### src/rtl/seq_accumulator_pkg.sv
// Shared definitions for the sequential accumulator and its companion adder.
package seq_accumulator_pkg;

    localparam int DATA_W_DEF = 16;
    localparam int CNT_W_DEF  = 8;

    localparam logic MODE_ADD = 1'b0;
    localparam logic MODE_SUB = 1'b1;

    typedef enum logic [1:0] {
        S_IDLE = 2'd0,
        S_ACC  = 2'd1,
        S_DONE = 2'd2
    } state_e;

endpackage

### src/rtl/seq_accumulator.sv
// Multi-cycle accumulator driving an external adder: init +/- sum of operands.
module seq_accumulator
    import seq_accumulator_pkg::*;
#(
    parameter int DATA_W = DATA_W_DEF,
    parameter int CNT_W  = CNT_W_DEF
) (
    input  logic              clk,
    input  logic              rst_n,
    input  logic              start,
    input  logic              sub,
    input  logic [DATA_W-1:0] init,
    input  logic [CNT_W-1:0]  count,
    input  logic              in_valid,
    output logic              in_ready,
    input  logic [DATA_W-1:0] in_data,
    output logic [DATA_W-1:0] add_a,
    output logic [DATA_W-1:0] add_b,
    output logic              add_cin,
    input  logic [DATA_W-1:0] add_sum,
    input  logic              add_cout,
    output logic              out_valid,
    input  logic              out_ready,
    output logic [DATA_W-1:0] out_sum,
    output logic              out_ovf,
    output logic              busy
);

    state_e            state_q, state_d;
    logic [DATA_W-1:0] acc_q, acc_d;
    logic              ovf_q, ovf_d;
    logic [CNT_W-1:0]  rem_q, rem_d;
    logic              mode_q, mode_d;

    // Subtraction is acc + ~op + 1, so a missing carry-out means a borrow.
    logic              beat_ovf;
    assign beat_ovf = (mode_q == MODE_SUB) ? ~add_cout : add_cout;

    // State and datapath registers; reset discards any partial accumulation.
    always_ff @(posedge clk) begin
        if (!rst_n) begin
            state_q <= S_IDLE;
            acc_q   <= '0;
            ovf_q   <= 1'b0;
            rem_q   <= '0;
            mode_q  <= MODE_ADD;
        end else begin
            state_q <= state_d;
            acc_q   <= acc_d;
            ovf_q   <= ovf_d;
            rem_q   <= rem_d;
            mode_q  <= mode_d;
        end
    end

    // Next-state logic: latch job at start, fold in one operand per accepted beat.
    always_comb begin
        state_d = state_q;
        acc_d   = acc_q;
        ovf_d   = ovf_q;
        rem_d   = rem_q;
        mode_d  = mode_q;
        case (state_q)
            S_IDLE: begin
                if (start) begin
                    acc_d   = init;
                    ovf_d   = 1'b0;
                    rem_d   = count;
                    mode_d  = sub;
                    state_d = (count == '0) ? S_DONE : S_ACC;
                end
            end
            S_ACC: begin
                if (in_valid) begin
                    acc_d = add_sum;
                    ovf_d = ovf_q | beat_ovf;
                    rem_d = rem_q - CNT_W'(1);
                    if (rem_q == CNT_W'(1)) begin
                        state_d = S_DONE;
                    end
                end
            end
            S_DONE: begin
                if (out_ready) begin
                    state_d = S_IDLE;
                end
            end
            default: state_d = S_IDLE;
        endcase
    end

    // Adder operands: accumulator plus operand or its one's complement with carry-in.
    assign add_a   = acc_q;
    assign add_b   = (mode_q == MODE_SUB) ? ~in_data : in_data;
    assign add_cin = mode_q;

    // Handshake flags decode the state only, so in_ready never depends on in_valid.
    assign in_ready  = (state_q == S_ACC);
    assign out_valid = (state_q == S_DONE);
    assign busy      = (state_q != S_IDLE);
    assign out_sum   = acc_q;
    assign out_ovf   = ovf_q;

endmodule

### config.mk
export PLATFORM = asap7
export DESIGN_NAME = seq_accumulator
export DESIGN_NICKNAME = d
export VERILOG_FILES = /design/src/rtl/seq_accumulator_pkg.sv /design/src/rtl/seq_accumulator.sv
export SDC_FILE = /design/constraint.sdc
export NUM_CORES = 1
export LEC_CHECK = 0
export BUFFER_PORTS_ARGS = -buffer_cell BUFx4_ASAP7_75t_R
export CAP_MARGIN = 20
export CORE_ASPECT_RATIO = 1.4
export CORE_UTILIZATION = 30
export CORNER = BC
export CTS_CLUSTER_DIAMETER = 8
export DETAILED_ROUTE_END_ITERATION = 8
export HOLD_SLACK_MARGIN = 2.0
export SLEW_MARGIN = 20
export SYNTH_ARGS = -nofsm -noshare
export SYNTH_HDL_FRONTEND = slang
export SYNTH_SLANG_ARGS = --single-unit
### constraint.sdc
# times in ps, capacitances in fF
create_clock -name clk -period 335 [get_ports clk]
set_clock_uncertainty 5 [all_clocks]
set_input_delay 33.5 -clock clk [delete_from_list [all_inputs] [get_ports clk]]
set_output_delay 33.5 -clock clk [all_outputs]
set_load 3 [all_outputs]
### asap7_excerpts/config.mk
# From asap7/config.mk (excerpt)
# The design's config.mk overrides what is set with ?=.
export DONT_USE_CELLS          = *x1p*_ASAP7* *xp*_ASAP7*
export DONT_USE_CELLS          += SDF* ICG*
export PLACE_DENSITY ?= 0.60
export MIN_ROUTING_LAYER       ?= M2
export MIN_CLK_ROUTING_LAYER   ?= M4
export MAX_ROUTING_LAYER       ?= M7
### asap7_excerpts/tech.lef
# From asap7/lef/asap7_tech_1x_201209.lef (excerpt)
LAYER M1
  TYPE ROUTING ;
  DIRECTION VERTICAL ;
  PITCH 0.036 ;
  WIDTH 0.018 ;
END M1
LAYER M2
  TYPE ROUTING ;
  DIRECTION HORIZONTAL ;
  WIDTH 0.018 ;
  PITCH 0.045 0.036 ;
END M2
LAYER M3
  TYPE ROUTING ;
  DIRECTION VERTICAL ;
  PITCH 0.036 ;
  WIDTH 0.018 ;
END M3
LAYER M4
  TYPE ROUTING ;
  DIRECTION HORIZONTAL ;
  PITCH 0.048 ;
  WIDTH 0.024 ;
END M4
LAYER M5
  TYPE ROUTING ;
  DIRECTION VERTICAL ;
  PITCH 0.048 ;
  WIDTH 0.024 ;
END M5
LAYER M6
  TYPE ROUTING ;
  DIRECTION HORIZONTAL ;
  PITCH 0.064 ;
  WIDTH 0.032 ;
END M6
LAYER M7
  TYPE ROUTING ;
  DIRECTION VERTICAL ;
  PITCH 0.064 ;
  WIDTH 0.032 ;
  TYPE ROUTING ;
  DIRECTION VERTICAL ;
END M7
# From asap7/lef/asap7sc7p5t_28_R_1x_220121a.lef (excerpt)
SITE asap7sc7p5t
  CLASS CORE ;
  SIZE 0.054 BY 0.270 ;
END asap7sc7p5t
### asap7_excerpts/setRC.tcl
# From asap7/setRC.tcl (excerpt)
# kohm/um and fF/um, for estimates until the routed wires are extracted.
set_layer_rc -layer M2 -resistance 4.62311E-02 -capacitance 1.84542E-01
set_layer_rc -layer M3 -resistance 3.63251E-02 -capacitance 1.53955E-01
set_layer_rc -layer M4 -resistance 2.03083E-02 -capacitance 1.89434E-01
set_layer_rc -layer M5 -resistance 1.93005E-02 -capacitance 1.71593E-01
set_layer_rc -layer M6 -resistance 1.18619E-02 -capacitance 1.76146E-01
set_layer_rc -layer M7 -resistance 1.25311E-02 -capacitance 1.47030E-01
set_wire_rc -signal -resistance 3.23151E-02 -capacitance 1.73323E-01
set_wire_rc -clock -resistance 5.13971E-02 -capacitance 1.44549E-01
### asap7_excerpts/cells.lib
/* Excerpt of the cell library that the flow read, with its values unchanged. Cells: for some kinds
   of gate, the type with the most total area after synthesis of run 1. It also covers part of the
   worst setup path after synthesis of run 1. Delay tables are given for some arcs of that path. The
   other tables are samples, cut to their first index points. All files have the units and
   conditions of the first. Everything else is left out. */
/* asap7/lib/NLDM/asap7sc7p5t_OA_RVT_FF_nldm_211120.lib.gz */
library (asap7sc7p5t_OA_RVT_FF_nldm_211120) {
  delay_model : table_lookup;
  capacitive_load_unit (1,ff);
  leakage_power_unit : "1pW";
  time_unit : "1ps";
  voltage_unit : "1V";
  nom_temperature : 0;
  nom_voltage : 0.77;
  operating_conditions (PVT_0P77V_0C) {
    process : 1;
    temperature : 0;
    voltage : 0.77;
  }
  cell (OA211x2_ASAP7_75t_R) {
    area : 0.11664;
    leakage_power () {
      value : 109.87;
    }
    pin (Y) {
      direction : output;
      function : "(A1 * B * C) + (A2 * B * C)";
      max_capacitance : 92.16;
    }
    pin (A1) {
      direction : input;
      capacitance : 0.541166;
    }
    pin (A2) {
      direction : input;
      capacitance : 0.570419;
    }
    pin (B) {
      direction : input;
      capacitance : 0.437017;
    }
    pin (C) {
      direction : input;
      capacitance : 0.447261;
    }
  }
}
/* asap7/lib/NLDM/asap7sc7p5t_SIMPLE_RVT_FF_nldm_211120.lib.gz */
library (asap7sc7p5t_SIMPLE_RVT_FF_nldm_250407) {
  lu_table_template (delay_template_7x7) {
    variable_1 : input_net_transition;
    variable_2 : total_output_net_capacitance;
  }
  power_lut_template (power_template_7x7) {
    variable_1 : input_transition_time;
    variable_2 : total_output_net_capacitance;
  }
  cell (AND4x1_ASAP7_75t_R) {
    area : 0.10206;
    pin (Y) {
      direction : output;
      function : "(A * B * C * D)";
      max_capacitance : 46.08;
      timing () {
        related_pin : "A";
        timing_sense : positive_unate;
        timing_type : combinational;
        cell_rise (delay_template_7x7) {
          index_1 ("5, 10, 20, 40, 80, 160, 320");
          index_2 ("0.72, 1.44, 2.88, 5.76, 11.52, 23.04, 46.08");
          values ( \
            "19.0343, 21.9196, 26.763, 35.1599, 50.6907, 81.0058, 141.408", \
            "20.1919, 23.0759, 27.9072, 36.3079, 51.8426, 82.1656, 142.56", \
            "22.7831, 25.654, 30.4707, 38.8797, 54.4157, 84.7502, 145.151", \
            "26.5672, 29.4923, 34.4487, 42.9974, 58.6001, 88.9564, 149.341", \
            "32.1184, 34.9977, 39.8546, 48.3928, 64.3509, 94.8272, 155.25", \
            "40.0788, 43.1041, 48.04, 56.4887, 72.2056, 102.867, 163.706", \
            "51.695, 55.0358, 60.1976, 68.893, 84.6204, 115.229, 175.99" \
          );
        }
      }
    }
    pin (A) {
      direction : input;
      capacitance : 0.65759;
    }
    pin (B) {
      direction : input;
      capacitance : 0.613859;
    }
    pin (C) {
      direction : input;
      capacitance : 0.612111;
    }
    pin (D) {
      direction : input;
      capacitance : 0.630056;
    }
  }
  cell (XNOR2x2_ASAP7_75t_R) {
    area : 0.16038;
    cell_leakage_power : 154.365;
    leakage_power () {
      value : 154.365;
    }
    pin (Y) {
      direction : output;
      function : "(A * B) + (!A * !B)";
      max_capacitance : 92.16;
      internal_power () {
        related_pin : "B";
        rise_power (power_template_7x7) {
          index_1 ("5, 10, 20");
          index_2 ("1.44, 2.88, 5.76");
          values ( \
            "1.28126, 1.30148, 1.31864", \
            "1.26902, 1.28803, 1.30624", \
            "1.2616, 1.28099, 1.29937" \
          );
        }
      }
    }
    pin (A) {
      direction : input;
      capacitance : 1.08224;
    }
    pin (B) {
      direction : input;
      capacitance : 1.01434;
    }
  }
}
/* asap7/lib/NLDM/asap7sc7p5t_SEQ_RVT_FF_nldm_220123.lib */
library (asap7sc7p5t_SEQ_RVT_FF_nldm_220123) {
  lu_table_template (delay_template_7x7) {
    variable_1 : input_net_transition;
    variable_2 : total_output_net_capacitance;
  }
  power_lut_template (passive_power_template_7x1) {
    variable_1 : input_transition_time;
  }
  cell (DFFHQNx1_ASAP7_75t_R) {
    area : 0.2916;
    leakage_power () {
      value : 150.698;
    }
    pin (QN) {
      direction : output;
      function : "IQN";
      max_capacitance : 46.08;
      timing () {
        related_pin : "CLK";
        timing_sense : non_unate;
        timing_type : rising_edge;
        cell_rise (delay_template_7x7) {
          index_1 ("5, 10, 20, 40, 80, 160, 320");
          index_2 ("0.72, 1.44, 2.88, 5.76, 11.52, 23.04, 46.08");
          values ( \
            "33.7549, 37.0862, 42.5329, 51.6495, 67.6078, 98.0141, 158.312", \
            "35.3278, 38.6193, 44.0722, 53.2093, 69.1807, 99.5755, 159.863", \
            "37.8917, 41.225, 46.6707, 55.7888, 71.7458, 102.15, 162.447", \
            "41.5975, 44.9369, 50.3807, 59.4977, 75.4545, 105.863, 166.15", \
            "46.4214, 49.7606, 55.2055, 64.3239, 80.2705, 110.691, 170.977", \
            "52.6827, 56.0193, 61.4665, 70.5944, 86.5556, 116.977, 177.287", \
            "60.1412, 63.481, 68.9239, 78.0464, 94.0076, 124.42, 184.711" \
          );
        }
      }
    }
    pin (CLK) {
      direction : input;
      capacitance : 0.52201;
      internal_power () {
        when : "(!D * !QN)";
        fall_power (passive_power_template_7x1) {
          index_1 ("5, 10");
          values ( \
            "0.729938, 0.724046" \
          );
        }
      }
    }
    pin (D) {
      direction : input;
      capacitance : 0.62135;
    }
    ff (IQN,IQNN) {
      clocked_on : "CLK";
      next_state : "!D";
    }
  }
}
==> Use of the excerpt's cells after synthesis of run 1 <==
{ "synth_cells_by_type": {"columns": ["cell_type", "count", "area_um2"], "rows": [
  ["DFFHQNx1", 28, 8.165],
  ["XNOR2x2", 17, 2.726],
  ["OA211x2", 22, 2.566],
  ["AND4x1", 3, 0.306],
  ["types not in the excerpt (27)", 167, 13.997],
  ["total", 237, 27.760]
]} }

==> Slew, load and delay along the worst setup path after synthesis of run 1 <==
OpenSTA, ideal clock, no wires.
{ "synth_launch": {"path_type": "register -> register", "launch_clock_arrival_ps": 0.0} }
{ "synth_path_arcs": {"columns": ["cell_type", "pins", "edges", "input_transition_ps", "fanout", "load_cap_fF", "cell_delay_ps", "out_arrival_ps"], "rows": [
  ["DFFHQNx1", "CLK->QN", "rise->rise", 0.0, 6, 4.27, 45.4, 45.4],
  ["AND4x1", "A->Y", "rise->rise", 33.7, 3, 2.29, 31.2, 76.6],
  ["AND5x1", "E->Y", "rise->rise", 20.1, 1, 0.54, 30.5, 107.1],
  ["AO221x2", "B2->Y", "rise->rise", 11.6, 3, 2.28, 23.7, 130.7],
  ["AND2x2", "A->Y", "rise->rise", 13.5, 1, 0.65, 14.9, 145.6],
  ["OA21x2", "A2->Y", "rise->rise", 6.2, 1, 0.62, 14.1, 159.7]
]} }
{ "synth_capture": {"arrival_time_ps": 159.7, "required_ps": 314.9, "setup_slack_ps": 155.3} }

==> results of run 1 <==
## final cells by class
| type | instances | area [µm²] | area share [%] |
|---|---|---|---|
| tap | 82 | 2.391 | 6.043 |
| clock buffer | 3 | 0.3062 | 0.7738 |
| sequential | 28 | 8.165 | 20.63 |
| inverter | 29 | 1.312 | 3.316 |
| timing repair buffer | 116 | 11.82 | 29.88 |
| clock inverter | 1 | 0.07290 | 0.1842 |
| multi-input combinational | 146 | 15.50 | 39.17 |
## kinds of logic (layout without fill, tap and decap cells)
group | Yosys count | after routing | synth area share (%)
AOI/OAI and AO/OA | 66 | 66 | 25.21
xor gates and xnor gates | 17 | 17 | 9.821
buffers and inverters | 63 | 149 | 14.76
DFF | 28 | 28 | 29.41
and+or+nand+nor | 63 | 63 | 20.80
## power by group
part,internal (mW),leakage [nW],switching [mW],total (mW)
registers,0.156,4.51,0.0197,0.176
clock network,0.0235,0.277,0.0406,0.0641
logic,0.177,21.3,0.127,0.304
total,0.357,26.1,0.187,0.544
## worst max-delay path by stage
stage / from / end / slack (ps)
CTS: state_q[0]$_SDFFE_PN0P_ / in_ready / 43
detailed placement: state_q[0]$_SDFFE_PN0P_ / rem_q[7]$_SDFFE_PN0P_ / 72
floorplan: rem_q[3]$_SDFFE_PN0P_ / state_q[0]$_SDFFE_PN0P_ / 155
global route: state_q[0]$_SDFFE_PN0P_ / in_ready / 34
finish: state_q[0]$_SDFFE_PN0P_ / in_ready / 42
global placement: state_q[0]$_SDFFE_PN0P_ / rem_q[7]$_SDFFE_PN0P_ / 75
## critical path, stage by stage, from the launching register on
cell and delay [ps]:
DFFHQNx1 74, INVx3 36, NAND2x2 48, INVx2 22, BUFx4 27
## per-stage QoR
stage	cell area [µm²]	instances	util, %	power [mW]
2_1_floorplan	27.76	237	-	0.3956
3_3_place_gp	39.19	401	43.71	0.4861
3_5_place_dp	39.19	401	43.71	0.4877
4_1_cts	39.57	405	44.13	0.5494
5_1_grt	39.57	405	44.13	0.5637
6_report	39.57	405	44.13	0.5441
## Yosys cell counts (2+ instances only)
master     n  area [µm²]
OA211x2   22       2.566
OAI21x1    4      0.4666
OA21x2     6      0.6124
NOR2x1     3      0.2624
INVx1     27       1.181
AO21x1    25       2.187
AND3x1    22       1.925
NAND2x1    2      0.1750
AND4x2     3      0.3499
AOI21x1    4      0.4666
BUFx2     27       1.968
AND2x2     9      0.7873
BUFx6f     3      0.4374
DFFHQNx1  28       8.165
BUFx3      3      0.2624
AND4x1     3      0.3062
OR2x2     16       1.400
XNOR2x2   17       2.726
## routing by layer
layer / global-route usage, % / routed length [µm] / part of all wire [%]
M7: 0 / 0 / 0
M6: 0 / 0 / 0
M5: 4.674 / 80 / 11
M4: 1.961 / 64 / 9.1
M3: 12.47 / 330 / 47
M2: 11.47 / 227 / 32
## state kept, by name, indices dropped and copies added (netlist names)
| register | cells |
|---|---|
| add_cin | 1 |
| state_q | 2 |
| out_ovf | 1 |
| add_a | 16 |
| rem_q | 8 |
==> metrics, run 1 <==
Crit. End Element output pin; Main synth FF type DFFHQNx1; Core Footprint 89.67 µm²; Yosys reg bits 28; Clock Tree Buf Depth 2; final hold viol count 0; Post-Syn Area 27.76 µm²; # diodes 0; Syn. warnings 1; Inserted Clock Buffers 3; Post-Syn Area per Cell 0.1171 µm²; Peak VDD IR 2.815 mV; critical path startpoint category flop; CTS Hold Bufs 0; capturing point of the worst reg2reg path rem_q[7]$_SDFFE_PN0P_; Distinct cells, synth 31; Layout area overhead 42.54%; asr flop ratio synth 0%; fin crit period 293.0 ps; Clk Latency, worst-skew pair 42 ps; Final Worst Setup Slack 41.97 ps; most common cell after layout, fill and taps aside BUFx4; pin count of the biggest net entering global routing 31; Slew Limit Headroom 57.86%; vias in the first global route 2,364; hold_sp out_ready; Min-Delay Endpoint state_q[1]$_SDFFE_PN0P_; placer congestion estimate 0.5155; Post-DP HPWL 554.9 µm; Leak Pwr 26.05 nW; post-synthesis sequential area ratio 29.41%; RSZ-0062 raised after global routing false; drc violations 0; Root Driver BUFx4; final setup fails 0; wire length of the first global-routing pass 1.076 mm; largest fanout on the critical path 25; DR vias/cell 5.941; ANT nets after route 0; H-Tree Depth 1; Post-Synthesis Cells 237; hold path depth 3; die width 10.13 µm; Pwr Density 13,750 nW/µm²; Die H 13.38 µm; Filler Cell Count 500; R2R depth 5; Site Rows 41; worst hold path type input pin to flop; Vias 2,406; layout cell share with drive strength beyond 1 60.99%; r2r setup slk 76 ps; IO Count 116; initial cell density of the core 30.96%; status finished clean; WP data arrival 255 ps; Worst Path Required 297 ps; most frequent cells in the layout BUFx4 (118), DFFHQNx1 (28), INVx1 (27), AO21x1 (25); gr usage total 6.217%; CTS tree built; initial DRC count 53; Period Utilization, post-route 87.47%; setup TNS 0 ps; hold_ws 8.191 ps; Resized cells post-CTS 0; worst slack at placement 71.85 ps; Slew Viols, Final 0; Post-Route WL 704 µm; Final nets 387; grt total ovfl 0; Syn Nets 300; Max Clock Freq 3413 MHz; post-DR wirelength/cell 1.738 µm; Setup Fix Bufs, Post-CTS 0; clock sinks 28; Worst Tran Pin Value 134.9 ps; IO buf count 115; die area 135.5 µm²; CP Class flop to output pin; Pre-antenna DRT Iters 4; total of max-cap violations 0; Clock transition at path regs 23 ps; FF-to-FF Start state_q[0]$_SDFFE_PN0P_
No activity file was read; power rests on OpenSTA's default activity.
==> run 2, diff against run 1 <==
--- a/constraint.sdc
+++ b/constraint.sdc
@@ -4,3 +4,3 @@
 set_input_delay 33.5 -clock clk [delete_from_list [all_inputs] [get_ports clk]]
 set_output_delay 33.5 -clock clk [all_outputs]
-set_load 3 [all_outputs]
+set_load 1 [all_outputs]
==> run 2 against run 1 <==
Net effect:
- wire length is 0.57% higher
- hold slack better by 0.12 ps
- first-iteration DRC count fell by 40%
- sequential share of layout area did not move
- via count is 0.25% lower
- sequential cell count stayed put
- register-to-register slack worse by 4 ps
- largest power group unchanged
- sequential power is essentially flat
- final cell count stayed put
- critical path depth stayed put
- critical endpoint unchanged
- count of clock-buffer cells in the layout unchanged
==> metrics, run 2 (synthesis results as in run 1) <==
total of max-cap violations 0; Slew Limit Headroom 57.74%; Resized cells post-CTS 0; largest fanout on the critical path 25; setup TNS 0 ps; Filler Cell Count 485; RSZ-0062 raised after global routing false; CP peak stage delay 74 ps; Worst Tran Pin Value 135.2 ps; critical path startpoint category flop; Pre-antenna DRT Iters 2; Setup Fix Bufs, Post-CTS 0; Clock Tree Buf Depth 2; CTS tree built; initial DRC count 32; max reg flops 16; WP data arrival 256 ps; Layout area overhead 42.54%; total power 0.5134 mW; clock sinks 28; Slew Viols, Final 0; Vias 2,400; slowest CP cell DFFHQNx1; IO buf count 115; most frequent cells in the layout BUFx4 (118), DFFHQNx1 (28), INVx1 (27), AO21x1 (25); status finished clean; Core Footprint 89.67 µm²; vias in the first global route 2,344; fin area 39.57 µm²; fin crit period 294.0 ps; CP Cell Sequence INVx3, NAND2x2, INVx2, BUFx4; wire length of the first global-routing pass 1.080 mm; placer congestion estimate 0.5181; placed cell count 401; GR Util M3 12.27%; H-Tree Depth 1; CTS Hold Bufs 0; initial cell density of the core 30.96%; Area after DPL 39.19 µm²; IO Count 116; final hold viol count 0; Max Clock Freq 3401 MHz; Peak VDD IR 2.875 mV; layout cell share with drive strength beyond 1 60.99%; Leak Pwr 26.05 nW; Worst Path Required 297 ps; Post-DP HPWL 556.2 µm; Crit. End Element output pin; most common cell after layout, fill and taps aside BUFx4; M2 Usage GRT 12.13%; Die H 13.38 µm; final setup fails 0; die width 10.13 µm; Final nets 387; Clock transition at path regs 23 ps; Period Utilization, post-route 87.76%; worst hold path type input pin to flop; gr usage total 6.285%; M4 usage in global routing 2.023%; Non-Filler Instances 405; # diodes 0; Inserted Clock Buffers 3; Root Driver BUFx4; Clk Latency, worst-skew pair 42 ps; die area 135.5 µm²; drc violations 0; Site Rows 41; DR vias/cell 5.926; hold_ws 8.306 ps; post-DR wirelength/cell 1.748 µm; CP Class flop to output pin; Top Usage Layer GRT M3; ANT nets after route 0; Pwr Density 12,970 nW/µm²; Post-Route WL 708 µm; pin count of the biggest net entering global routing 31; grt total ovfl 0
## run 2: cell counts in the layout (fill, tap and decap cells not counted)
No cell type changed its count.
## run 2: per-layer routing
layer	vias to the layer above	routed length, µm
M1	958	-
M2	1188	237
M3	169	323
M4	85	68
M5	0	79
M6	0	0
M7	-	0
## run 2: worst paths after layout
check,start,end,slack (ps),cells after the start
min reg2reg,add_a[1]$_SDFFE_PN0P_,add_a[1]$_SDFFE_PN0P_,48,2
min,out_ready,state_q[1]$_SDFFE_PN0P_,8,3
max reg2reg,state_q[0]$_SDFFE_PN0P_,rem_q[7]$_SDFFE_PN0P_,73,5
max,state_q[0]$_SDFFE_PN0P_,in_ready,41,4
## run 2: final cells by class
type	instances	area (µm²)	share of cell area (%)
multi-input cells	146	15.50	39.17
repair buffers	116	11.82	29.88
flip-flops and latches	28	8.165	20.63
well taps	82	2.391	6.043
inverters	29	1.312	3.316
clock buffers	3	0.3062	0.7738
clock inverters	1	0.07290	0.1842
## run 2: critical path: cells and delay by family (launching register included)
family,cells,cell delay [ps]
buffers and inverters,3,82
AND/OR/NAND/NOR,1,51
flip-flops,1,74
## run 2: report_power, final
part / total, mW / leakage, nW / switching, mW / internal, mW
logic: 0.273 / 21.3 / 0.0969 / 0.176
clock network: 0.0641 / 0.277 / 0.0406 / 0.0234
registers: 0.176 / 4.51 / 0.0196 / 0.156
## run 2: metrics by stage
step	worst slack (ps)	util, %
3_3_place_gp	74.87	43.71
3_5_place_dp	71.72	43.71
6_report	40.99	44.13
2_1_floorplan	155.3	-
4_1_cts	43.17	44.13
5_1_grt	29.56	44.13
==> run 3, diff against run 2 <==
- ABC_AREA: unset -> 1
- ABC_CLOCK_PERIOD_IN_PS: unset -> 335
==> run 3 against run 2 <==
Net effect:
- sequential cell count unchanged
- largest cell class unchanged
- sequential share of layout area down 2.0 points
- final cell count up 11%
- wire length up 8.9%
- via count up 6.0%
==> metrics, run 3 <==
status finished clean; Synth top area share 25.61%; Min-Delay Endpoint add_a[12]$_SDFFE_PN0P_; post-synthesis sequential area ratio 25.61%; Pre-antenna DRT Iters 2; Worst Path Required 297 ps; asr flop ratio synth 0%; CTS Hold Bufs 0; Clk Latency, worst-skew pair 42 ps; Post-DP HPWL 616.9 µm; Inserted Clock Buffers 3; Vias 2,544; Distinct cells, synth 25; pin count of the biggest net entering global routing 29; WP data arrival 212 ps; largest fanout on the critical path 21; vias in the first global route 2,554; hold_ws 3.456 ps; hold path depth 3; IO buf count 115; Layout area overhead 37.13%; RSZ-0062 raised after global routing false; simple-gate share of the synthesized area 23.69%; Pwr Density 25,470 nW/µm²; DR vias/cell 5.653; post-synthesis xor/xnor area fraction 9.053%; IO Count 116; drc violations 0; register area 8.165 µm²; Post-Route WL 771 µm; Yosys reg bits 28; ANT nets after route 0; final setup fails 0; Leak Pwr 26.40 nW; worst hold path type input pin to flop; FF-to-FF Start state_q[0]$_SDFFE_PN0P_; Resized cells post-CTS 0; area occupied by multi-input gates 18.97 µm²; area leader, netlist DFFHQNx1; Post-synth top cells AOI21x1 (43), INVx1 (34), DFFHQNx1 (28); combinational family with the most area after synthesis compound AO/OA/AOI/OAI gates; gr usage total 6.270%; hold_sp init[12]; Main synth FF type DFFHQNx1; Final nets 426; grt total ovfl 0; Core Footprint 102.6 µm²; M4 WL 73 µm; wire length of the first global-routing pass 1.187 mm; WL M2 260 µm; Die H 14.20 µm; Root Driver BUFx4; H-Tree Depth 1; most frequent cells in the layout BUFx4 (118), AOI21x1 (43), INVx1 (34), DFFHQNx1 (28), AO21x1 (24); Clock Tree Buf Depth 2; max reg flops 16; Post-Synthesis Cells 274; Adder-Cell Fraction of Synth Area 0%; setup TNS 0 ps; placer congestion estimate 0.5013; Worst Tran Pin Value 162.4 ps; critical path startpoint category flop; die width 10.71 µm; clock sinks 28; total of max-cap violations 0; most common cell after layout, fill and taps aside BUFx4; initial cell density of the core 31.06%; capturing point of the worst reg2reg path rem_q[5]$_SDFFE_PN0P_; CTS tree built; r2r setup slk 107 ps; final hold viol count 0; Filler Cell Count 583; Crit. End Element output pin; M3 wire length 371 µm; Syn Nets 337; post-DR wirelength/cell 1.713 µm; Slew Limit Headroom 49.26%; fin crit period 250.5 ps; R2R depth 6; Period Utilization, post-route 74.77%; post-synthesis compound-gate area fraction 26.75%; Post-Syn Area per Cell 0.1164 µm²; CP Class flop to output pin; Syn. warnings 1; Max Clock Freq 3993 MHz; Post-Syn Area 31.89 µm²; most numerous cell in the Yosys netlist AOI21x1; Setup Fix Bufs, Post-CTS 0; Site Rows 44; layout cell share with drive strength beyond 1 42.82%; # diodes 0; Slew Viols, Final 0; die area 152.1 µm²; Peak VDD IR 5.808 mV; initial DRC count 54; Clock transition at path regs 23 ps; Area contributors post-synth DFFHQNx1 (26%), AOI21x1 (16%), XNOR2x2 (8.6%), AO21x1 (6.6%), NOR2x1 (6.3%)
-- run 3: metal layers --
layer | track usage, % | part of all wire [%] | up-vias
M7 | 0 | 0 | -
M6 | 0 | 0 | 0
M5 | 3.776 | 8.4 | 0
M4 | 2.088 | 9.5 | 70
M3 | 13.09 | 48 | 149
M2 | 11.57 | 34 | 1290
M1 | - | - | 1035
-- run 3: critical path, cell delays in order (launching register included) --
cell and delay, ps:
DFFHQNx1 59, INVx1 67, NOR2x1 16, BUFx4 23
-- run 3: final cells by class --
| class | instances | area share [%] |
|---|---|---|
| Multi-Input combinational cell | 176 | 43.38 |
| Timing Repair Buffer | 118 | 27.44 |
| Sequential cell | 28 | 18.67 |
| Tap cell | 88 | 5.869 |
| Inverter | 36 | 3.668 |
| Clock buffer | 4 | 0.9670 |
-- run 3: per-stage QoR --
stage	utilization, %	setup WS (ps)	power [mW]	area, µm²	std cells
after floorplan	-	153.6	0.8857	31.89	274
after global placement	42.19	108.0	1.056	43.30	446
after detailed placement	42.19	104.7	1.059	43.30	446
after CTS	42.60	85.31	1.126	43.73	450
after global routing	42.60	76.79	1.162	43.73	450
final	42.60	84.54	1.114	43.73	450
-- run 3: power breakdown --
part / leakage (nW) / switching [mW] / internal, mW
Clock: 0.315 / 0.0404 / 0.0290
Sequential: 4.50 / 0.0575 / 0.233
Combinational: 21.6 / 0.374 / 0.380
Total: 26.4 / 0.472 / 0.642
-- run 3: how the worst max path moves through the flow --
stage | startpoint | endpoint | slack, ps
CTS | state_q[0]$_SDFFE_PN0P_ | out_valid | 85
finish | state_q[0]$_SDFFE_PN0P_ | out_valid | 85
global placement | state_q[0]$_SDFFE_PN0P_ | rem_q[5]$_SDFFE_PN0P_ | 108
floorplan | state_q[1]$_SDFFE_PN0P_ | add_a[3]$_SDFFE_PN0P_ | 154
detailed placement | state_q[0]$_SDFFE_PN0P_ | rem_q[5]$_SDFFE_PN0P_ | 105
global route | state_q[0]$_SDFFE_PN0P_ | out_valid | 77
-- run 3: cell families (layout without fill, tap and decap cells) --
group                     Yosys count  after routing
buffers and inverters              70            158
xor gates and xnor gates           18             18
AOI/OAI and AO/OA                  79             79
DFF                                28             28
and+or+nand+nor                    79             79
